This run uses the ASAP7 PDK with modified .lib files. The gates' delay, capacitance and power values were changed, so the results differ from those of the original ASAP7. The other PDK files (.lef, .gds, wire RC) are unchanged.

`src/rtl/serial_add_sub_if.sv`:
```
// rtl/serial_add_sub_if.sv - operand/result bundle for serial_add_sub (zero port under SERIAL_ADD_SUB_ZERO_FLAG_EN)
interface serial_add_sub_if #(
    parameter int WIDTH = 32
);
    logic             start;
    logic             sub;
    logic [WIDTH-1:0] a;
    logic [WIDTH-1:0] b;
    logic             busy;
    logic             done;
    logic [WIDTH-1:0] result;
    logic             carry_msb;
    logic             carry_out;
`ifdef SERIAL_ADD_SUB_ZERO_FLAG_EN
    logic             zero;

    modport master (
        output start, sub, a, b,
        input  busy, done, result, carry_msb, carry_out, zero
    );
    modport slave (
        input  start, sub, a, b,
        output busy, done, result, carry_msb, carry_out, zero
    );
`else
    modport master (
        output start, sub, a, b,
        input  busy, done, result, carry_msb, carry_out
    );
    modport slave (
        input  start, sub, a, b,
        output busy, done, result, carry_msb, carry_out
    );
`endif
endinterface

```
`src/rtl/serial_add_sub.sv`:
```
// rtl/serial_add_sub.sv - digit-serial add/subtract with MSB carries (optional SERIAL_ADD_SUB_ZERO_FLAG_EN zero flag)
module serial_add_sub #(
    parameter int WIDTH = 32,
    parameter int DIGIT = 1
) (
    input  logic           clk,
    input  logic           rst_n,
    serial_add_sub_if.slave bus
);
    localparam int N     = WIDTH / DIGIT;
    localparam int CNT_W = (N > 1) ? $clog2(N) : 1;

    typedef enum logic [1:0] {IDLE, RUN, DONE} state_t;

    state_t             state;
    logic [WIDTH-1:0]   a_q;
    logic [WIDTH-1:0]   b_q;
    logic               carry;
    logic [CNT_W-1:0]   cnt;

    logic [DIGIT-1:0]   slice_a;
    logic [DIGIT-1:0]   slice_b;
    logic [DIGIT-1:0]   slice_sum;
    logic               slice_cout;
    logic               slice_cmsb;
    logic               chain;
    logic               accept;
    logic               last;

    assign slice_a = a_q[int'(cnt)*DIGIT +: DIGIT];
    assign slice_b = b_q[int'(cnt)*DIGIT +: DIGIT];
    assign accept  = bus.start && (state == IDLE || state == DONE);
    assign last    = (cnt == CNT_W'(N - 1));

    // Ripple through the slice; on the final slice the carry entering its top
    // bit is the carry into bit WIDTH-1.
    always_comb begin
        chain      = carry;
        slice_cmsb = carry;
        slice_sum  = '0;
        for (int i = 0; i < DIGIT; i++) begin
            if (i == DIGIT - 1) slice_cmsb = chain;
            slice_sum[i] = slice_a[i] ^ slice_b[i] ^ chain;
            chain        = (slice_a[i] & slice_b[i]) | (chain & (slice_a[i] ^ slice_b[i]));
        end
        slice_cout = chain;
    end

    always_ff @(posedge clk or negedge rst_n) begin
        if (!rst_n) begin
            state         <= IDLE;
            a_q           <= '0;
            b_q           <= '0;
            carry         <= 1'b0;
            cnt           <= '0;
            bus.busy      <= 1'b0;
            bus.done      <= 1'b0;
            bus.result    <= '0;
            bus.carry_msb <= 1'b0;
            bus.carry_out <= 1'b0;
`ifdef SERIAL_ADD_SUB_ZERO_FLAG_EN
            bus.zero      <= 1'b0;
`endif
        end else begin
            bus.done <= 1'b0;
            if (accept) begin
                // Subtraction is a + ~b + 1: invert b and seed the carry.
                a_q      <= bus.a;
                b_q      <= bus.sub ? ~bus.b : bus.b;
                carry    <= bus.sub;
                cnt      <= '0;
                state    <= RUN;
                bus.busy <= 1'b1;
`ifdef SERIAL_ADD_SUB_ZERO_FLAG_EN
                bus.zero <= 1'b1;
`endif
            end else begin
                case (state)
                    RUN: begin
                        bus.result[int'(cnt)*DIGIT +: DIGIT] <= slice_sum;
                        carry <= slice_cout;
`ifdef SERIAL_ADD_SUB_ZERO_FLAG_EN
                        bus.zero <= bus.zero & (slice_sum == '0);
`endif
                        if (last) begin
                            bus.carry_msb <= slice_cmsb;
                            bus.carry_out <= slice_cout;
                            bus.busy      <= 1'b0;
                            bus.done      <= 1'b1;
                            state         <= DONE;
                        end else begin
                            cnt <= cnt + 1'b1;
                        end
                    end
                    DONE:    state <= IDLE;
                    default: state <= IDLE;
                endcase
            end
        end
    end
endmodule

```
`src/flat_wrapper.sv`:
```
// flat-port wrapper written by rule: the top's interface ports become plain ports
module serial_add_sub_flat 
#(
    parameter int WIDTH = 32,
    parameter int DIGIT = 1
)
  (clk, rst_n, bus_start, bus_sub, bus_a, bus_b, bus_busy, bus_done, bus_result, bus_carry_msb, bus_carry_out);
  serial_add_sub_if #(.WIDTH(WIDTH)) bus_i ();
  input  logic clk;
  input  logic rst_n;
  input wire logic [$bits(bus_i.start)-1:0] bus_start;
  input wire logic [$bits(bus_i.sub)-1:0] bus_sub;
  input wire logic [$bits(bus_i.a)-1:0] bus_a;
  input wire logic [$bits(bus_i.b)-1:0] bus_b;
  output wire logic [$bits(bus_i.busy)-1:0] bus_busy;
  output wire logic [$bits(bus_i.done)-1:0] bus_done;
  output wire logic [$bits(bus_i.result)-1:0] bus_result;
  output wire logic [$bits(bus_i.carry_msb)-1:0] bus_carry_msb;
  output wire logic [$bits(bus_i.carry_out)-1:0] bus_carry_out;
  assign bus_i.start = bus_start;
  assign bus_i.sub = bus_sub;
  assign bus_i.a = bus_a;
  assign bus_i.b = bus_b;
  assign bus_busy = bus_i.busy;
  assign bus_done = bus_i.done;
  assign bus_result = bus_i.result;
  assign bus_carry_msb = bus_i.carry_msb;
  assign bus_carry_out = bus_i.carry_out;
  serial_add_sub #(.WIDTH(WIDTH), .DIGIT(DIGIT)) u_core (.clk(clk), .rst_n(rst_n), .bus(bus_i));
endmodule
```
`config.mk`:
```
export PLATFORM = asap7
export DESIGN_NAME = serial_add_sub_flat
export DESIGN_NICKNAME = d
export VERILOG_FILES = /design/src/rtl/serial_add_sub_if.sv /design/src/rtl/serial_add_sub.sv /design/src/flat_wrapper.sv
export SDC_FILE = /design/constraint.sdc
export NUM_CORES = 1
export LEC_CHECK = 0
export BC_NLDM_LIB_FILES = /design/modified/asap7sc7p5t_AO_RVT_FF_nldm_211120.lib /design/modified/asap7sc7p5t_INVBUF_RVT_FF_nldm_220122.lib /design/modified/asap7sc7p5t_OA_RVT_FF_nldm_211120.lib /design/modified/asap7sc7p5t_SIMPLE_RVT_FF_nldm_211120.lib /design/modified/asap7sc7p5t_SEQ_RVT_FF_nldm_220123.lib
export BUFFER_PORTS_ARGS = -buffer_cell BUFx2_ASAP7_75t_R
export CAP_MARGIN = 10
export CORE_UTILIZATION = 40
export CORNER = BC
export DETAILED_ROUTE_END_ITERATION = 6
export PLACE_DENSITY = 0.71
export SLEW_MARGIN = 25
export SYNTH_ARGS = -nofsm -noshare
export SYNTH_HDL_FRONTEND = slang
export SYNTH_SLANG_ARGS = --single-unit
```
`constraint.sdc`:
```
# times in ps, capacitances in fF
create_clock -name clk -period 390 [get_ports clk]
set_input_delay 78 -clock clk [delete_from_list [all_inputs] [get_ports clk]]
set_output_delay 78 -clock clk [all_outputs]
set_load 2 [all_outputs]
```
`asap7_excerpts/config.mk`:
```
# Some lines of asap7/config.mk
# The design's config.mk overrides what is set with ?=.
export DONT_USE_CELLS          = *x1p*_ASAP7* *xp*_ASAP7*
export DONT_USE_CELLS          += SDF* ICG*
export MIN_ROUTING_LAYER       ?= M2
export MIN_CLK_ROUTING_LAYER   ?= M4
export MAX_ROUTING_LAYER       ?= M7
```
`asap7_excerpts/tech.lef`:
```
# Some lines of asap7/lef/asap7_tech_1x_201209.lef
LAYER M2
  TYPE ROUTING ;
  DIRECTION HORIZONTAL ;
  WIDTH 0.018 ;
  PITCH 0.045 0.036 ;
END M2
LAYER M3
  TYPE ROUTING ;
  DIRECTION VERTICAL ;
  PITCH 0.036 ;
  WIDTH 0.018 ;
END M3
LAYER M4
  TYPE ROUTING ;
  DIRECTION HORIZONTAL ;
  PITCH 0.048 ;
  WIDTH 0.024 ;
END M4
LAYER M5
  TYPE ROUTING ;
  DIRECTION VERTICAL ;
  PITCH 0.048 ;
  WIDTH 0.024 ;
END M5
LAYER M6
  TYPE ROUTING ;
  DIRECTION HORIZONTAL ;
  PITCH 0.064 ;
  WIDTH 0.032 ;
END M6
LAYER M7
  TYPE ROUTING ;
  DIRECTION VERTICAL ;
  PITCH 0.064 ;
  WIDTH 0.032 ;
  TYPE ROUTING ;
  DIRECTION VERTICAL ;
END M7
# Some lines of asap7/lef/asap7sc7p5t_28_R_1x_220121a.lef
SITE asap7sc7p5t
  CLASS CORE ;
  SIZE 0.054 BY 0.270 ;
END asap7sc7p5t
```
`asap7_excerpts/setRC.tcl`:
```
# Some lines of asap7/setRC.tcl
# kohm/um and fF/um, for estimates until the routed wires are extracted.
set_layer_rc -layer M2 -resistance 4.62311E-02 -capacitance 1.84542E-01
set_layer_rc -layer M3 -resistance 3.63251E-02 -capacitance 1.53955E-01
set_layer_rc -layer M4 -resistance 2.03083E-02 -capacitance 1.89434E-01
set_layer_rc -layer M5 -resistance 1.93005E-02 -capacitance 1.71593E-01
set_layer_rc -layer M6 -resistance 1.18619E-02 -capacitance 1.76146E-01
set_layer_rc -layer M7 -resistance 1.25311E-02 -capacitance 1.47030E-01
set_wire_rc -signal -resistance 3.23151E-02 -capacitance 1.73323E-01
set_wire_rc -clock -resistance 5.13971E-02 -capacitance 1.44549E-01
```
`asap7_excerpts/modified/cells.lib`:
```
/* modified .lib (not the original values) */
/* An excerpt, not the whole library; the values are the modified ones that the flow read. It holds,
   for a selection of cell families, the type with the most instances after synthesis (run 1). It
   also covers part of the worst setup path after synthesis (run 1). Delay tables are given for some
   arcs of that path, cut to the rows and columns near its slews and loads. Of an arc's conditions,
   only those that set its delay on the path are kept. The other tables are samples, cut to their
   first index points. Units and nominal conditions, the same in each file, are given once. Other
   cells, attributes and tables are omitted. */
/* /design/modified/asap7sc7p5t_AO_RVT_FF_nldm_211120.lib (modified) */
library (asap7sc7p5t_AO_RVT_FF_nldm_211120) {
  delay_model : table_lookup;
  capacitive_load_unit (1,ff);
  leakage_power_unit : "1pW";
  time_unit : "1ps";
  voltage_unit : "1V";
  nom_voltage : 0.77;
  lu_table_template (delay_template_7x7_x1) {
    variable_1 : input_net_transition;
    variable_2 : total_output_net_capacitance;
  }
  cell (AO21x1_ASAP7_75t_R) {
    area : 0.08748;
    leakage_power () {
      value : 219.8;
    }
    pin (Y) {
      direction : output;
      function : "(A1 * A2) + (B)";
    }
    pin (A1) {
      direction : input;
      capacitance : 0.576607;
    }
    pin (A2) {
      direction : input;
      capacitance : 0.589781;
    }
    pin (B) {
      direction : input;
      capacitance : 0.590051;
    }
  }
  cell (AO32x1_ASAP7_75t_R) {
    area : 0.11664;
    pin (Y) {
      direction : output;
      function : "(A1 * A2 * A3) + (B1 * B2)";
      timing () {
        related_pin : "A2";
        timing_sense : positive_unate;
        timing_type : combinational;
        when : "(A1 * A3 * B1 * !B2)";
        cell_fall (delay_template_7x7_x1) {
          index_1 ("10, 20");
          index_2 ("0.72, 1.44");
          values ( \
            "25.89, 28.8452", \
            "28.669, 31.6156" \
          );
        }
      }
    }
    pin (A1) {
      direction : input;
      capacitance : 0.517018;
    }
    pin (A2) {
      direction : input;
      capacitance : 0.436855;
    }
    pin (A3) {
      direction : input;
      capacitance : 0.481227;
    }
    pin (B1) {
      direction : input;
      capacitance : 0.451895;
    }
    pin (B2) {
      direction : input;
      capacitance : 0.412073;
    }
  }
}
/* /design/modified/asap7sc7p5t_INVBUF_RVT_FF_nldm_220122.lib (modified) */
library (asap7sc7p5t_INVBUF_RVT_FF_nldm_211120) {
  lu_table_template (delay_template_7x7_x1) {
    variable_1 : input_net_transition;
    variable_2 : total_output_net_capacitance;
  }
  cell (BUFx2_ASAP7_75t_R) {
    area : 0.0729;
    leakage_power () {
      value : 193.092;
    }
    pin (Y) {
      direction : output;
      function : "A";
      timing () {
        related_pin : "A";
        timing_sense : positive_unate;
        timing_type : combinational;
        cell_fall (delay_template_7x7_x1) {
          index_1 ("40, 80");
          index_2 ("5.76, 11.52, 23.04");
          values ( \
            "35.0177, 43.4036, 59.5837", \
            "43.3127, 51.9308, 68.068" \
          );
        }
      }
    }
    pin (A) {
      direction : input;
      capacitance : 0.525108;
    }
  }
  cell (INVx1_ASAP7_75t_R) {
    area : 0.04374;
    leakage_power () {
      value : 97.1963;
    }
    pin (Y) {
      direction : output;
      function : "!A";
    }
    pin (A) {
      direction : input;
      capacitance : 0.485438;
    }
  }
  cell (INVx2_ASAP7_75t_R) {
    area : 0.05832;
    pin (Y) {
      direction : output;
      function : "!A";
      timing () {
        related_pin : "A";
        timing_sense : negative_unate;
        timing_type : combinational;
        cell_fall (delay_template_7x7_x1) {
          index_1 ("20, 40, 80");
          index_2 ("2.88, 5.76, 11.52");
          values ( \
            "14.67, 21.085, 31.3053", \
            "18.8154, 27.3808, 40.2069", \
            "23.7643, 35.1484, 52.6806" \
          );
        }
      }
    }
    pin (A) {
      direction : input;
      capacitance : 0.937519;
    }
  }
}
/* /design/modified/asap7sc7p5t_OA_RVT_FF_nldm_211120.lib (modified) */
library (asap7sc7p5t_OA_RVT_FF_nldm_211120) {
  lu_table_template (delay_template_7x7_x1) {
    variable_1 : input_net_transition;
    variable_2 : total_output_net_capacitance;
  }
  power_lut_template (power_template_7x7_x1) {
    variable_1 : input_transition_time;
    variable_2 : total_output_net_capacitance;
  }
  cell (OA21x2_ASAP7_75t_R) {
    area : 0.10206;
    leakage_power () {
      value : 215.475;
    }
    pin (Y) {
      direction : output;
      function : "(A1 * B) + (A2 * B)";
      timing () {
        related_pin : "B";
        timing_sense : positive_unate;
        timing_type : combinational;
        when : "(A1 * !A2)";
        cell_rise (delay_template_7x7_x1) {
          index_1 ("10, 20");
          index_2 ("1.44, 2.88");
          values ( \
            "27.0791, 31.107", \
            "29.9119, 33.9341" \
          );
        }
      }
      internal_power () {
        related_pin : "B";
        when : "(!A1 * A2)";
        rise_power (power_template_7x7_x1) {
          index_1 ("5, 10, 20");
          index_2 ("1.44, 2.88");
          values ( \
            "0.141504, 0.148052", \
            "0.137659, 0.143773", \
            "0.134559, 0.138934" \
          );
        }
      }
    }
    pin (A1) {
      direction : input;
      capacitance : 0.43285;
    }
    pin (A2) {
      direction : input;
      capacitance : 0.453943;
    }
    pin (B) {
      direction : input;
      capacitance : 0.445425;
    }
  }
}
/* /design/modified/asap7sc7p5t_SIMPLE_RVT_FF_nldm_211120.lib (modified) */
library (asap7sc7p5t_SIMPLE_RVT_FF_nldm_250407) {
  lu_table_template (delay_template_7x7) {
    variable_1 : input_net_transition;
    variable_2 : total_output_net_capacitance;
  }
  power_lut_template (power_template_7x7) {
    variable_1 : input_transition_time;
    variable_2 : total_output_net_capacitance;
  }
  cell (AND2x2_ASAP7_75t_R) {
    area : 0.08748;
    pin (Y) {
      direction : output;
      function : "(A * B)";
      timing () {
        related_pin : "B";
        timing_sense : positive_unate;
        timing_type : combinational;
        cell_fall (delay_template_7x7) {
          index_1 ("20, 40");
          index_2 ("1.44, 2.88, 5.76");
          values ( \
            "31.7206, 35.4861, 41.9769", \
            "39.8495, 43.8531, 50.5078" \
          );
        }
      }
    }
    pin (A) {
      direction : input;
      capacitance : 0.492008;
    }
    pin (B) {
      direction : input;
      capacitance : 0.502;
    }
  }
  cell (AND3x1_ASAP7_75t_R) {
    area : 0.08748;
    cell_leakage_power : 119.937;
    leakage_power () {
      value : 119.937;
    }
    pin (Y) {
      direction : output;
      function : "(A * B * C)";
    }
    pin (A) {
      direction : input;
      capacitance : 0.56839;
    }
    pin (B) {
      direction : input;
      capacitance : 0.532829;
    }
    pin (C) {
      direction : input;
      capacitance : 0.561513;
    }
  }
  cell (FAx1_ASAP7_75t_R) {
    area : 0.20412;
    cell_leakage_power : 347.578;
    leakage_power () {
      value : 347.578;
    }
    pin (CON) {
      direction : output;
      function : "(!A * !B) + (!A * !CI) + (!B * !CI)";
    }
    pin (SN) {
      direction : output;
      function : "(A * B * !CI) + (A * !B * CI) + (!A * B * CI) + (!A * !B * !CI)";
      timing () {
        related_pin : "CI";
        timing_sense : positive_unate;
        timing_type : combinational;
        when : "(!A * B)";
        cell_fall (delay_template_7x7) {
          index_1 ("10, 20, 40");
          index_2 ("1.44, 2.88, 5.76");
          values ( \
            "50.8162, 75.7657, 125.15", \
            "54.9308, 79.9826, 129.454", \
            "62.9345, 88.5154, 138.206" \
          );
        }
      }
    }
    pin (A) {
      direction : input;
      capacitance : 1.67549;
    }
    pin (B) {
      direction : input;
      capacitance : 1.83842;
    }
    pin (CI) {
      direction : input;
      capacitance : 1.35406;
    }
  }
  cell (NAND2x1_ASAP7_75t_R) {
    area : 0.08748;
    cell_leakage_power : 167.222;
    leakage_power () {
      value : 167.222;
    }
    pin (Y) {
      direction : output;
      function : "(!A) + (!B)";
      timing () {
        related_pin : "A";
        timing_sense : negative_unate;
        timing_type : combinational;
        cell_rise (delay_template_7x7) {
          index_1 ("10, 20, 40");
          index_2 ("0.72, 1.44");
          values ( \
            "13.4334, 16.3137", \
            "17.5808, 21.008", \
            "23.5843, 27.9888" \
          );
        }
      }
    }
    pin (A) {
      direction : input;
      capacitance : 0.938713;
    }
    pin (B) {
      direction : input;
      capacitance : 0.940078;
    }
  }
  cell (NOR2x1_ASAP7_75t_R) {
    area : 0.08748;
    cell_leakage_power : 129.82;
    leakage_power () {
      value : 129.82;
    }
    pin (Y) {
      direction : output;
      function : "(!A * !B)";
      timing () {
        related_pin : "A";
        timing_sense : negative_unate;
        timing_type : combinational;
        cell_rise (delay_template_7x7) {
          index_1 ("5, 10, 20");
          index_2 ("0.72, 1.44, 2.88");
          values ( \
            "7.75681, 9.91643, 14.1404", \
            "9.1501, 11.3786, 15.6237", \
            "10.9451, 13.6021, 18.3191" \
          );
        }
      }
      internal_power () {
        related_pin : "B";
        rise_power (power_template_7x7) {
          index_1 ("5, 10, 20");
          index_2 ("0.72, 1.44");
          values ( \
            "0.320527, 0.327935", \
            "0.312292, 0.318435", \
            "0.310836, 0.313953" \
          );
        }
      }
    }
    pin (A) {
      direction : input;
      capacitance : 1.05676;
    }
    pin (B) {
      direction : input;
      capacitance : 1.07106;
    }
  }
  cell (OR3x1_ASAP7_75t_R) {
    area : 0.08748;
    cell_leakage_power : 170.368;
    leakage_power () {
      value : 170.368;
    }
    pin (Y) {
      direction : output;
      function : "(A) + (B) + (C)";
    }
    pin (A) {
      direction : input;
      capacitance : 0.647158;
    }
    pin (B) {
      direction : input;
      capacitance : 0.607055;
    }
    pin (C) {
      direction : input;
      capacitance : 0.639805;
    }
  }
  cell (OR4x1_ASAP7_75t_R) {
    area : 0.10206;
    pin (Y) {
      direction : output;
      function : "(A) + (B) + (C) + (D)";
      timing () {
        related_pin : "D";
        timing_sense : positive_unate;
        timing_type : combinational;
        cell_fall (delay_template_7x7) {
          index_1 ("10, 20");
          index_2 ("0.72, 1.44, 2.88");
          values ( \
            "34.9423, 38.7668, 45.0205", \
            "36.9455, 40.7806, 47.034" \
          );
        }
      }
    }
    pin (A) {
      direction : input;
      capacitance : 0.650361;
    }
    pin (B) {
      direction : input;
      capacitance : 0.607509;
    }
    pin (C) {
      direction : input;
      capacitance : 0.606211;
    }
    pin (D) {
      direction : input;
      capacitance : 0.624139;
    }
  }
  cell (TIEHIx1_ASAP7_75t_R) {
    area : 0.04374;
    cell_leakage_power : 2.30914;
    leakage_power () {
      value : 2.30914;
    }
    pin (H) {
      direction : output;
      function : "1";
    }
  }
  cell (XNOR2x2_ASAP7_75t_R) {
    area : 0.16038;
    cell_leakage_power : 271.682;
    leakage_power () {
      value : 271.682;
    }
    pin (Y) {
      direction : output;
      function : "(A * B) + (!A * !B)";
      timing () {
        related_pin : "A";
        timing_sense : non_unate;
        timing_type : combinational;
        cell_rise (delay_template_7x7) {
          index_1 ("5, 10");
          index_2 ("1.44, 2.88, 5.76");
          values ( \
            "33.1765, 36.8043, 43.3176", \
            "35.0251, 38.6616, 45.1683" \
          );
        }
      }
    }
    pin (A) {
      direction : input;
      capacitance : 1.09306;
    }
    pin (B) {
      direction : input;
      capacitance : 1.02448;
    }
  }
}
/* /design/modified/asap7sc7p5t_SEQ_RVT_FF_nldm_220123.lib (modified) */
library (asap7sc7p5t_SEQ_RVT_FF_nldm_220123) {
  lu_table_template (delay_template_7x7) {
    variable_1 : input_net_transition;
    variable_2 : total_output_net_capacitance;
  }
  power_lut_template (passive_power_template_7x1) {
    variable_1 : input_transition_time;
  }
  cell (DFFASRHQNx1_ASAP7_75t_R) {
    area : 0.37908;
    leakage_power () {
      value : 484.304;
    }
    pin (QN) {
      direction : output;
      function : "IQN";
      timing () {
        related_pin : "CLK";
        timing_sense : non_unate;
        timing_type : rising_edge;
        cell_rise (delay_template_7x7) {
          index_1 ("5, 10");
          index_2 ("2.88, 5.76");
          values ( \
            "57.4187, 69.4194", \
            "59.3134, 71.3117" \
          );
        }
      }
    }
    pin (CLK) {
      direction : input;
      capacitance : 0.362269;
      internal_power () {
        when : "(!D * !RESETN * !SETN * !QN)";
        rise_power (passive_power_template_7x1) {
          index_1 ("5, 10, 20");
          values ( \
            "0.237495, 0.234059, 0.23073" \
          );
        }
      }
    }
    pin (D) {
      direction : input;
      capacitance : 0.448869;
    }
    pin (RESETN) {
      direction : input;
      capacitance : 0.578094;
    }
    pin (SETN) {
      direction : input;
      capacitance : 0.838411;
    }
    ff (IQN,IQNN) {
      clear : "!SETN";
      clocked_on : "CLK";
      next_state : "!D";
      preset : "!RESETN";
    }
  }
}
```
Results with the modified .lib:
Use of the excerpt's cells after synthesis (run 1)
{ "synth_cells_by_type": {"columns": ["lib_cell", "count", "area_um2"], "rows": [
  ["DFFASRHQNx1", 108, 40.941],
  ["NOR2x1", 82, 7.173],
  ["INVx1", 74, 3.237],
  ["AO21x1", 65, 5.686],
  ["OA21x2", 63, 6.430],
  ["AND3x1", 45, 3.937],
  ["NAND2x1", 40, 3.499],
  ["BUFx2", 35, 2.552],
  ["XNOR2x2", 16, 2.566],
  ["AO32x1", 12, 1.400],
  ["OR3x1", 12, 1.050],
  ["AND2x2", 10, 0.875],
  ["OR4x1", 4, 0.408],
  ["INVx2", 2, 0.117],
  ["FAx1", 1, 0.204],
  ["TIEHIx1", 1, 0.044],
  ["other types (14)", 68, 8.369],
  ["all cells", 638, 88.486]
]} }

Worst setup path after synthesis (run 1), arc by arc
Ideal clock, no wire load.
{ "synth_path_start": {"kind": "reg-to-reg", "launch_clock_arrival_ps": 0.0} }
{ "synth_path_arcs": {"columns": ["lib_cell", "arc", "edges", "input_transition_ps", "fanout", "load_cap_fF", "arc_delay_ps"], "rows": [
  ["DFFASRHQNx1", "CLK->QN", "rise->rise", 0.0, 6, 4.16, 60.9],
  ["INVx2", "A->Y", "rise->fall", 43.1, 10, 5.54, 27.3],
  ["AND2x2", "B->Y", "fall->fall", 34.0, 6, 2.77, 41.1],
  ["AO32x1", "A2->Y", "fall->fall", 19.1, 1, 0.52, 27.6],
  ["OR5x1", "B->Y", "fall->fall", 9.4, 1, 0.62, 37.3],
  ["OR4x1", "D->Y", "fall->fall", 14.4, 1, 1.35, 39.2],
  ["FAx1", "CI->SN", "fall->fall", 17.6, 5, 2.62, 74.5],
  ["BUFx2", "A->Y", "fall->fall", 60.8, 10, 6.02, 39.7],
  ["NAND2x1", "A->Y", "fall->rise", 23.3, 1, 0.45, 17.2],
  ["OA21x2", "B->Y", "rise->rise", 17.2, 1, 0.45, 26.4]
]} }
{ "synth_path_end": {"arrival_time_ps": 391.1, "t_required_ps": 371.5, "setup_slack_ps": -19.7} }

Results with the modified .lib:
==> qor.csv, run 1 <==
metric,value,unit
Unique masters post-synth,30,
post-CTS setup buffer count,0,
Logic pwr share,0.596,
Placed Area,103,µm²
CTS tree,done,
critical path's slowest cell,DFFASRHQNx1,
Critical Path Sink Type,flip-flop,
PD cells,19100,mW/mm²
fin. max-slew vios,0,
post-route cell area,105,µm²
global-route wire length before repair,2840,µm
Leakage Power,119,nW
Worst-Skew Late Latency,59,ps
hold_ws,30.6,ps
Max-slew headroom,0.540,
sequential share of power,0.314,
row count,54,
Clock Skews,4.24,ps
DRT Wirelength,1790,µm
setup violators final,6,
Post-route DRC,0,
Die Span X,16.9,µm
# Max-Cap Violations,0,
layout cell share with drive strength beyond 1,0.313,
status,"complete, but fails checks",
Root Driver,BUFx4,
Mapped Cells,638,
HP Class,in -> reg,
CP Class,reg -> reg,
clock share of power,0.090,
# hold bufs at CTS,0,
final worst-path cycle share,1.00,
starting density of the core,0.410,
average size of a mapped cell,0.139,µm²
routed via count,6206,
maximum clock rate,2550,MHz
"Remaining Overflow, GRT",0,
WP data arrival,433,ps
placed wire-length estimate,1340,µm
CTS sink cnt,108,
register bit total from synthesis,108,
clk slew on worst S/H paths,23,ps
Final WS setup,-1.68,ps
Starting DRT DRC Count,243,
CTS H-Tree Depth,3,
worst-margin pin slew,147,ps
vias in the first global route,5610,
port bufs,103,
failing checks,negative setup slack,
io pins,104,
most frequent cells in the layout,"DFFASRHQNx1 (108), TIEHIx1 (108), BUFx2 (103)",
switching share of power,0.459,
Resized Gates After CTS,0,
Die ar.,285,µm²
GPL Wtd Cong,0.564,
Inst Count DP,938,
GRT Util Overall,0.0774,
Syn. warnings,1,
sequential fraction of the synthesis area,0.463,
startpoint types,flip-flop,
internal power,1.08,mW
die height,16.9,µm
TritonRoute pass-1 iters,4,
Num CTS Buffers,9,
Util after Layout,0.486,
Final ANT Viol Nets,0,
crit path cell chain,"BUFx3, INVx4, AND2x4, AND4x1, OR5x1, OR4x1, FAx1, BUFx8, AND3x1, AOI21x1",
Finished Layout Cells,954,
WP data required,431,ps
ant diodes,0,
asr flop ratio synth,1.00,
clk buf depth,2,
"Hold Violations, Final",0,
area of the mapped netlist,88.5,µm²
Setup Slack @ Placement,3.68,ps
Most used DFF post-synth,DFFASRHQNx1,
crit-path max FO,32,
CP max stage delay,66,ps
area delta synth->final,18.4,%
largest net degree at the start of global routing,42,
minimum clock period,392,ps
vias per cell,6.51,
WL per Instance,1.87,µm
worst ir drop on vdd,9.73,mV
net switching power,917,µW
nets,910,
RSZ-0062 raised after global routing,yes,
CORE AREA,216,µm²
[final timing paths]
kind / end / slack (ps) / from / depth (start not counted)
max in group asynchronous: u_core.cnt[1] / 260 / rst_n / 2
worst max register to register: u_core.bus.result[23] / -2 / u_core.cnt[4] / 10
worst min register to register: u_core.bus.busy / 48 / u_core.bus.busy / 1
worst max-delay path: u_core.bus.result[23] / -2 / u_core.cnt[4] / 10
worst min-delay path: u_core.a_q[18] / 31 / bus_a[18] / 2
min in group asynchronous: u_core.bus.result[14] / 35 / rst_n / 1
[critical path: cells and delay by family, from the launching register on]
kind | cells | cell delay (ps)
AO/OA/AOI/OAI | 1 | 12
AND/OR/NAND/NOR | 5 | 169
flip-flops | 1 | 66
buffers and inverters | 3 | 73
adder cells (fa/ha/maj) | 1 | 46
[power groups by stage]
stage,Sequential [mW],Combinational (mW),Clock (mW)
2_1_floorplan,0.610,0.998,0
3_5_place_dp,0.636,1.18,0
6_report,0.627,1.19,0.179
4_1_cts,0.627,1.18,0.183
3_3_place_gp,0.636,1.17,0
5_1_grt,0.638,1.25,0.193
[sequential cells by signal, summed over array words and instances, names as in the netlist]
name,count
u_core.state,2
u_core.bus.done,1
u_core.a_q,32
u_core.b_q,32
u_core.carry,1
u_core.bus.busy,1
u_core.cnt,5
u_core.bus.carry_out,1
u_core.bus.carry_msb,1
u_core.bus.result,32
[cells in the mapped netlist (4+ instances only)]
| cell | number | area [µm²] |
|---|---|---|
| DFFASRHQNx1 | 108 | 40.9 |
| NOR2x1 | 82 | 7.17 |
| INVx1 | 74 | 3.24 |
| AO21x1 | 65 | 5.69 |
| OA21x2 | 63 | 6.43 |
| AND3x1 | 45 | 3.94 |
| NAND2x1 | 40 | 3.50 |
| BUFx2 | 35 | 2.55 |
| AND4x1 | 20 | 2.04 |
| XNOR2x2 | 16 | 2.57 |
| XOR2x2 | 16 | 2.57 |
| AO32x1 | 12 | 1.40 |
| OR3x1 | 12 | 1.05 |
| AND2x2 | 10 | 0.875 |
| BUFx6f | 6 | 0.875 |
| BUFx3 | 5 | 0.437 |
| AOI21x1 | 4 | 0.467 |
| OA211x2 | 4 | 0.467 |
| OR4x1 | 4 | 0.408 |
[cell families after synthesis]
| logic type | share of synthesized area |
|---|---|
| XOR/XNOR | 0.0580 |
| flip-flops | 0.463 |
| buffers and inverters | 0.0852 |
| adder cells (fa/ha/maj) | 0.00231 |
| other | 0.000494 |
| AND/OR/NAND/NOR | 0.224 |
| AO/OA/AOI/OAI | 0.168 |
[per-stage QoR]
step	TNS (ps)	power, mW
finish	-2.75	2.00
floorplan	-121	1.61
CTS	0	1.99
detailed placement	0	1.81
global route	-243	2.09
global placement	0	1.81
[final cells by class]
class / count / area (µm²)
clock buffer: 13 / 1.39
clock inverter: 3 / 0.204
fill: 1155 / 111
inverter: 78 / 3.57
multi-input combinational: 404 / 40.2
sequential: 108 / 40.9
tap: 108 / 3.15
tie: 108 / 4.72
timing repair buffer: 132 / 10.6
[layer usage]
| layer | routed length, µm | part of all wire | global-route usage |
|---|---|---|---|
| M5 | 52 | 0.029 | 0.0206 |
| M2 | 728 | 0.41 | 0.191 |
| M3 | 843 | 0.47 | 0.147 |
| M7 | 0 | 0 | 0 |
| M6 | 3 | 0.0017 | 0 |
| M4 | 160 | 0.089 | 0.0221 |
Power figures use the tool's default switching activity.
==> run 2, diff against run 1 <==
BUFFER_PORTS_ARGS = -buffer_cell BUFx4_ASAP7_75t_R   (was -buffer_cell BUFx2_ASAP7_75t_R)
PLACE_DENSITY = not set   (was 0.71)
Results with the modified .lib:
==> run 2 against run 1 <==
  * The run still ends with negative setup slack unresolved
  * Fmax about the same
  * Non-clock buffer count grew 14
  * Final cell count increased by 1.3%
  * Clock skew fell by 0.67 ps
  * Sequential power fell by 0.6%
  * Global-route usage grew 0.16 points
  * Utilization is 2.1 points higher
  * Final area is 4.4% higher
  * Critical path depth grew 2
  * Worst hold slack better by 7.1 ps
  * Sequential share of layout area shrank 1.6 points
  * Highest routed layer is now M5
==> qor.csv, run 2 (same netlist as run 1, synthesis figures left out) <==
metric,value,unit,change
CORE AREA,216,µm²,unchanged
CTS tree,done,,unchanged
Largest regs,"u_core.a_q: 32 flops, u_core.b_q: 32 flops, u_core.bus.result: 32 flops",,unchanged
Die ar.,285,µm²,unchanged
maximum clock rate,2550,MHz,about the same
failing checks,negative setup slack,,unchanged
Starting DRT DRC Count,172,,was 243
row count,54,,unchanged
worst-margin pin slew,205,ps,was 147 ps
Critical Path Sink Type,flip-flop,,unchanged
FF-to-FF End,u_core.bus.result[23],,unchanged
vias per cell,6.50,,was 6.51
clk slew on worst S/H paths,22,ps,was 23 ps
minimum clock period,391,ps,was 392 ps
Setup Slack @ Placement,-0.0817,ps,was 3.68 ps
Leakage Power,130,nW,was 119 nW
CP startpoint,u_core.cnt[1],,was u_core.cnt[4]
Root Driver,BUFx4,,unchanged
final worst-path cycle share,1.00,,about the same
vias in the first global route,5766,,"was 5,610"
nets,924,,was 910
WP data required,432,ps,was 431 ps
DRT Wirelength,1910,µm,was 1790 µm
die height,16.9,µm,unchanged
CTS sink cnt,108,,unchanged
CTS H-Tree Depth,3,,unchanged
setup violators final,5,,was 6
status,"complete, but fails checks",,unchanged
Die Span X,16.9,µm,unchanged
"Hold Violations, Final",0,,unchanged
layout cell share with drive strength beyond 1,0.325,,was 0.313
# Max-Cap Violations,0,,unchanged
ant diodes,0,,unchanged
placed wire-length estimate,1360,µm,was 1340 µm
hold_ws,37.7,ps,was 30.6 ps
Util after Layout,0.507,,was 0.486
# hold bufs at CTS,0,,unchanged
GRT Util Overall,0.0790,,was 0.0774
worst ir drop on vdd,10.1,mV,was 9.73 mV
global-route wire length before repair,2900,µm,was 2840 µm
Worst-Skew Late Latency,58,ps,was 59 ps
area delta synth->final,23.6,%,was 18.4%
Max-slew headroom,0.360,,was 0.540
Num CTS Buffers,9,,unchanged
"Remaining Overflow, GRT",0,,unchanged
Final Power,2.25,mW,was 2.00 mW
starting density of the core,0.410,,unchanged
TritonRoute pass-1 iters,4,,unchanged
port bufs,103,,unchanged
critical path's slowest cell,DFFASRHQNx1,,unchanged
crit-path max FO,8,,was 32
hold path depth,2,,unchanged
worst r2r src,u_core.cnt[1],,was u_core.cnt[4]
Post-route DRC,0,,unchanged
Final ANT Viol Nets,0,,unchanged
CP Class,reg -> reg,,unchanged
io pins,104,,unchanged
routed via count,6280,,"was 6,206"
Clock Skews,3.57,ps,was 4.24 ps
largest net degree at the start of global routing,109,,was 42
Final WS setup,-1.47,ps,was -1.68 ps
clk buf depth,2,,unchanged
GPL Wtd Cong,0.551,,was 0.564
Placed Area,106,µm²,was 103 µm²
HP Start,bus_a[6],,was bus_a[18]
Hold Path End,u_core.a_q[6],,was u_core.a_q[18]
WP data arrival,434,ps,was 433 ps
startpoint types,flip-flop,,unchanged
"setup slack, reg-to-reg",-1,ps,was -2 ps
post-route cell area,109,µm²,was 105 µm²
"most common cell after layout, fill and taps aside",BUFx4,,
WL per Instance,1.97,µm,was 1.87 µm
PD cells,20600,mW/mm²,"was 19,100 mW/mm²"
RSZ-0062 raised after global routing,yes,,unchanged
HP Class,in -> reg,,unchanged
fin. max-slew vios,0,,unchanged
most frequent cells in the layout,"BUFx4 (112), DFFASRHQNx1 (108), TIEHIx1 (108)",,"was DFFASRHQNx1 (108), TIEHIx1 (108), BUFx2 (103)"
Worst Reg-to-Reg Cells,12,,was 10
CP max stage delay,62,ps,was 66 ps
crit path cell chain,"BUFx3, BUFx6f, NOR2x2, AO21x1, AO32x1, OR5x1, OR4x1, FAx1, BUFx3, BUFx6f, AND3x1, AOI21x1",,"was BUFx3, INVx4, AND2x4, AND4x1, OR5x1, OR4x1, FAx1, BUFx8, AND3x1, AOI21x1"
==> run 2: changes by cell type in the layout (fill, tap and decap cells not counted), sizes merged <==
cell  previous run  this run
BUF            145       158
INV             81        80
==> run 2: through the flow <==
step	setup TNS (ps)	std cells
after floorplan	-121	745
after global placement	0	932
after detailed placement	-0.0846	932
after CTS	0	946
after global routing	-193	966
final	-3.09	966
==> run 2: worst max-delay path by stage <==
| stage | end | slack, ps | depth (start not counted) |
|---|---|---|---|
| 2_1_floorplan | u_core.bus.result[31] | -8 | 9 |
| 3_3_place_gp | u_core.bus.result[31] | 3 | 10 |
| 3_5_place_dp | u_core.bus.result[31] | -0.08 | 10 |
| 4_1_cts | u_core.bus.result[10] | 0.4 | 10 |
| 5_1_grt | u_core.bus.result[23] | -9 | 11 |
| 6_report | u_core.bus.result[23] | -1 | 12 |
==> run 2: critical path, delay by kind of cell, from the launching register on <==
family / cells / cell delay (ps)
buf+inv: 4 / 96
compound gates: 3 / 59
flops: 1 / 62
simple gates: 4 / 115
fa+ha+maj: 1 / 42
==> run 2: what timing repair did <==
action / 4_1_cts / 5_1_grt
gates cloned: 0 / 5
gates resized for setup: 1 / 18
endpoints found under the setup margin: 26 / 32
pin swaps: 1 / 17
setup buffers: 0 / 15
==> run 2: final cells by class <==
type,instances,area (µm²)
Inverter,78,3.57
Tap cell,108,3.15
Clock buffer,12,1.27
Clock inverter,2,0.117
Sequential cell,108,40.9
Multi-Input combinational cell,404,40.3
Tie cell,108,4.72
Fill cell,1132,106
Timing Repair Buffer,146,15.3
==> run 2: per-layer routing <==
| layer | track usage | wire length (µm) |
|---|---|---|
| M7 | 0 | 0 |
| M2 | 0.188 | 777 |
| M6 | 0 | 0 |
| M3 | 0.155 | 919 |
| M4 | 0.0218 | 146 |
| M5 | 0.0230 | 61 |
==> run 2: power by group <==
group          internal, mW  switching, mW  total [mW]  leakage [nW]
combinational         0.690          0.769        1.46          95.3
clock                0.0648          0.106       0.171          2.34
sequential            0.508          0.116       0.623          32.4
total                  1.26          0.991        2.25           130
==> run 3, diff against run 2 <==
CORE_UTILIZATION = 35   (was 40)
PLACE_DENSITY = 0.55   (was not set)
Results with the modified .lib:
==> run 3 against run 2 <==
  * Largest power group unchanged
  * The flow still finishes with violations (negative setup slack)
  * Clock-buffer cell count did not move
  * Final area up 0.53%
  * Total power shrank 1.2%
  * Critical endpoint is now u_core.bus.result[27]
==> qor.csv, run 3 (same netlist as run 1, synthesis figures left out) <==
metric,value,unit,change
status,"complete, but fails checks",,unchanged
failing checks,negative setup slack,,unchanged
area delta synth->final,24.3,%,was 23.6%
vias in the first global route,6017,,"was 5,766"
net switching power,992,µW,was 991 µW
WP data required,443,ps,was 432 ps
Util after Layout,0.444,,was 0.507
maximum clock rate,2560,MHz,was 2550 MHz
placed wire-length estimate,1470,µm,was 1360 µm
fin. max-slew vios,0,,unchanged
worst-margin pin slew,221,ps,was 205 ps
CTS tree,done,,unchanged
# Max-Cap Violations,0,,unchanged
hold_ws,35.3,ps,was 37.7 ps
nets,926,,was 924
worst r2r src,u_core.cnt[1],,unchanged
Max-slew headroom,0.311,,was 0.360
CTS H-Tree Depth,3,,unchanged
critical path's slowest cell,DFFASRHQNx1,,unchanged
starting density of the core,0.357,,was 0.410
CP max stage delay,66,ps,was 62 ps
DRT Wirelength,2000,µm,was 1910 µm
row count,58,,was 54
routed via count,6347,,"was 6,280"
CP Class,reg -> reg,,unchanged
PD cells,20200,mW/mm²,"was 20,600 mW/mm²"
clock share of power,0.079,,was 0.076
"most common cell after layout, fill and taps aside",BUFx4,,unchanged
largest net degree at the start of global routing,109,,unchanged
"Remaining Overflow, GRT",0,,unchanged
Worst-Skew Late Latency,60,ps,was 58 ps
Final WS setup,-0.329,ps,was -1.47 ps
switching share of power,0.446,,was 0.440
clk buf depth,2,,unchanged
crit-path max FO,16,,was 8
worst ir drop on vdd,11.8,mV,was 10.1 mV
io pins,104,,unchanged
crit path cell chain,"BUFx6f, BUFx4f, NOR2x1, AO21x1, AO32x1, OR5x1, OR2x2, FAx1, BUFx3, BUFx12f, AND4x1, NOR2x1",,"was BUFx3, BUFx6f, NOR2x2, AO21x1, AO32x1, OR5x1, OR4x1, FAx1, BUFx3, BUFx6f, AND3x1, AOI21x1"
GPL Wtd Cong,0.552,,was 0.551
Critical Path Sink Type,flip-flop,,unchanged
Post-route DRC,0,,unchanged
Setup Slack @ Placement,-0.316,ps,was -0.0817 ps
Starting DRT DRC Count,192,,was 172
CTS sink cnt,108,,unchanged
global-route wire length before repair,3060,µm,was 2900 µm
Leakage Power,131,nW,was 130 nW
WP data arrival,444,ps,was 434 ps
minimum clock period,390,ps,was 391 ps
post-route cell area,110,µm²,was 109 µm²
clk slew on worst S/H paths,25,ps,was 22 ps
HP Start,bus_a[7],,was bus_a[6]
RSZ-0062 raised after global routing,yes,,unchanged
WL per Instance,2.05,µm,was 1.97 µm
Largest regs,"u_core.a_q: 32 flops, u_core.b_q: 32 flops, u_core.bus.result: 32 flops",,unchanged
ant diodes,0,,unchanged
startpoint types,flip-flop,,unchanged
final worst-path cycle share,1.00,,about the same
setup violators final,1,,was 5
"most used cell, CP",NOR2x1,,
Final ANT Viol Nets,0,,unchanged
Die Span X,17.9,µm,was 16.9 µm
vias per cell,6.49,,was 6.50
CP startpoint,u_core.cnt[1],,unchanged
sequential share of power,0.280,,was 0.277
Clock Skews,5.18,ps,was 3.57 ps
die height,17.9,µm,was 16.9 µm
CORE AREA,248,µm²,was 216 µm²
family with the most delay on the worst path,simple AND/OR/NAND/NOR gates,,unchanged
TritonRoute pass-1 iters,4,,unchanged
"Hold Violations, Final",0,,unchanged
Logic pwr share,0.641,,was 0.647
# hold bufs at CTS,0,,unchanged
most frequent cells in the layout,"BUFx4 (112), DFFASRHQNx1 (108), TIEHIx1 (108)",,unchanged
Num CTS Buffers,9,,unchanged
GRT Util Overall,0.0742,,was 0.0790
Die ar.,320,µm²,was 285 µm²
layout cell share with drive strength beyond 1,0.327,,was 0.325
Placed Area,106,µm²,about the same
WP buf/inv,4,,unchanged
internal power,1.23,mW,was 1.26 mW
HP Class,in -> reg,,unchanged
port bufs,103,,unchanged
Root Driver,BUFx4,,unchanged
run 3: cell types whose count changed in the layout (fill, tap and decap cells not counted), sizes merged:
cell,before,now
BUF,158,160
INV,80,82
run 3: layout make-up:
cell class / count / area (µm²)
fill: 1320 / 138
sequential: 108 / 40.9
multi-input combinational: 404 / 40.4
timing repair buffer: 148 / 15.5
tie: 108 / 4.72
inverter: 78 / 3.57
tap: 116 / 3.38
clock buffer: 12 / 1.27
clock inverter: 4 / 0.262
run 3: path summary, 6_finish.rpt:
kind                                         end  cells after the start  slack (ps)
setup / recovery           u_core.bus.result[27]                     12        -0.3
hold / removal                     u_core.a_q[7]                      2          35
setup reg to reg           u_core.bus.result[27]                     12        -0.3
hold reg to reg                  u_core.bus.busy                      1          48
max in group asynchronous  u_core.bus.result[21]                      1         289
min in group asynchronous         u_core.a_q[30]                      1          36
run 3: per-stage QoR:
stage	TNS (ps)	instances	power [mW]
final	-0.329	978	2.22
after CTS	-0.654	965	2.06
after global routing	-156	978	2.31
after floorplan	-121	745	1.61
after global placement	0	949	1.87
after detailed placement	-0.375	949	1.88
run 3: what timing repair did:
item                                    CTS  global route
setup buffers                             0            10
gates cloned                              0             3
pin swaps                                 2            13
gates resized for setup                   1            16
endpoints found under the setup margin   25            32
endpoints found under the hold margin     0             0
run 3: routing by layer:
metal | vias to the layer above | routed length, µm | GRT usage
M6 | 0 | 0 | 0
M7 | - | 0 | 0
M2 | 3537 | 812 | 0.174
M3 | 326 | 988 | 0.148
M5 | 0 | 64 | 0.0213
M4 | 70 | 138 | 0.0198
M1 | 2414 | - | -
run 3: power groups by stage:
| stage | combinational (mW) | clock [mW] | sequential [mW] |
|---|---|---|---|
| floorplan | 0.998 | 0 | 0.610 |
| global placement | 1.23 | 0 | 0.634 |
| detailed placement | 1.25 | 0 | 0.636 |
| CTS | 1.26 | 0.179 | 0.627 |
| global route | 1.49 | 0.191 | 0.635 |
| finish | 1.43 | 0.176 | 0.623 |
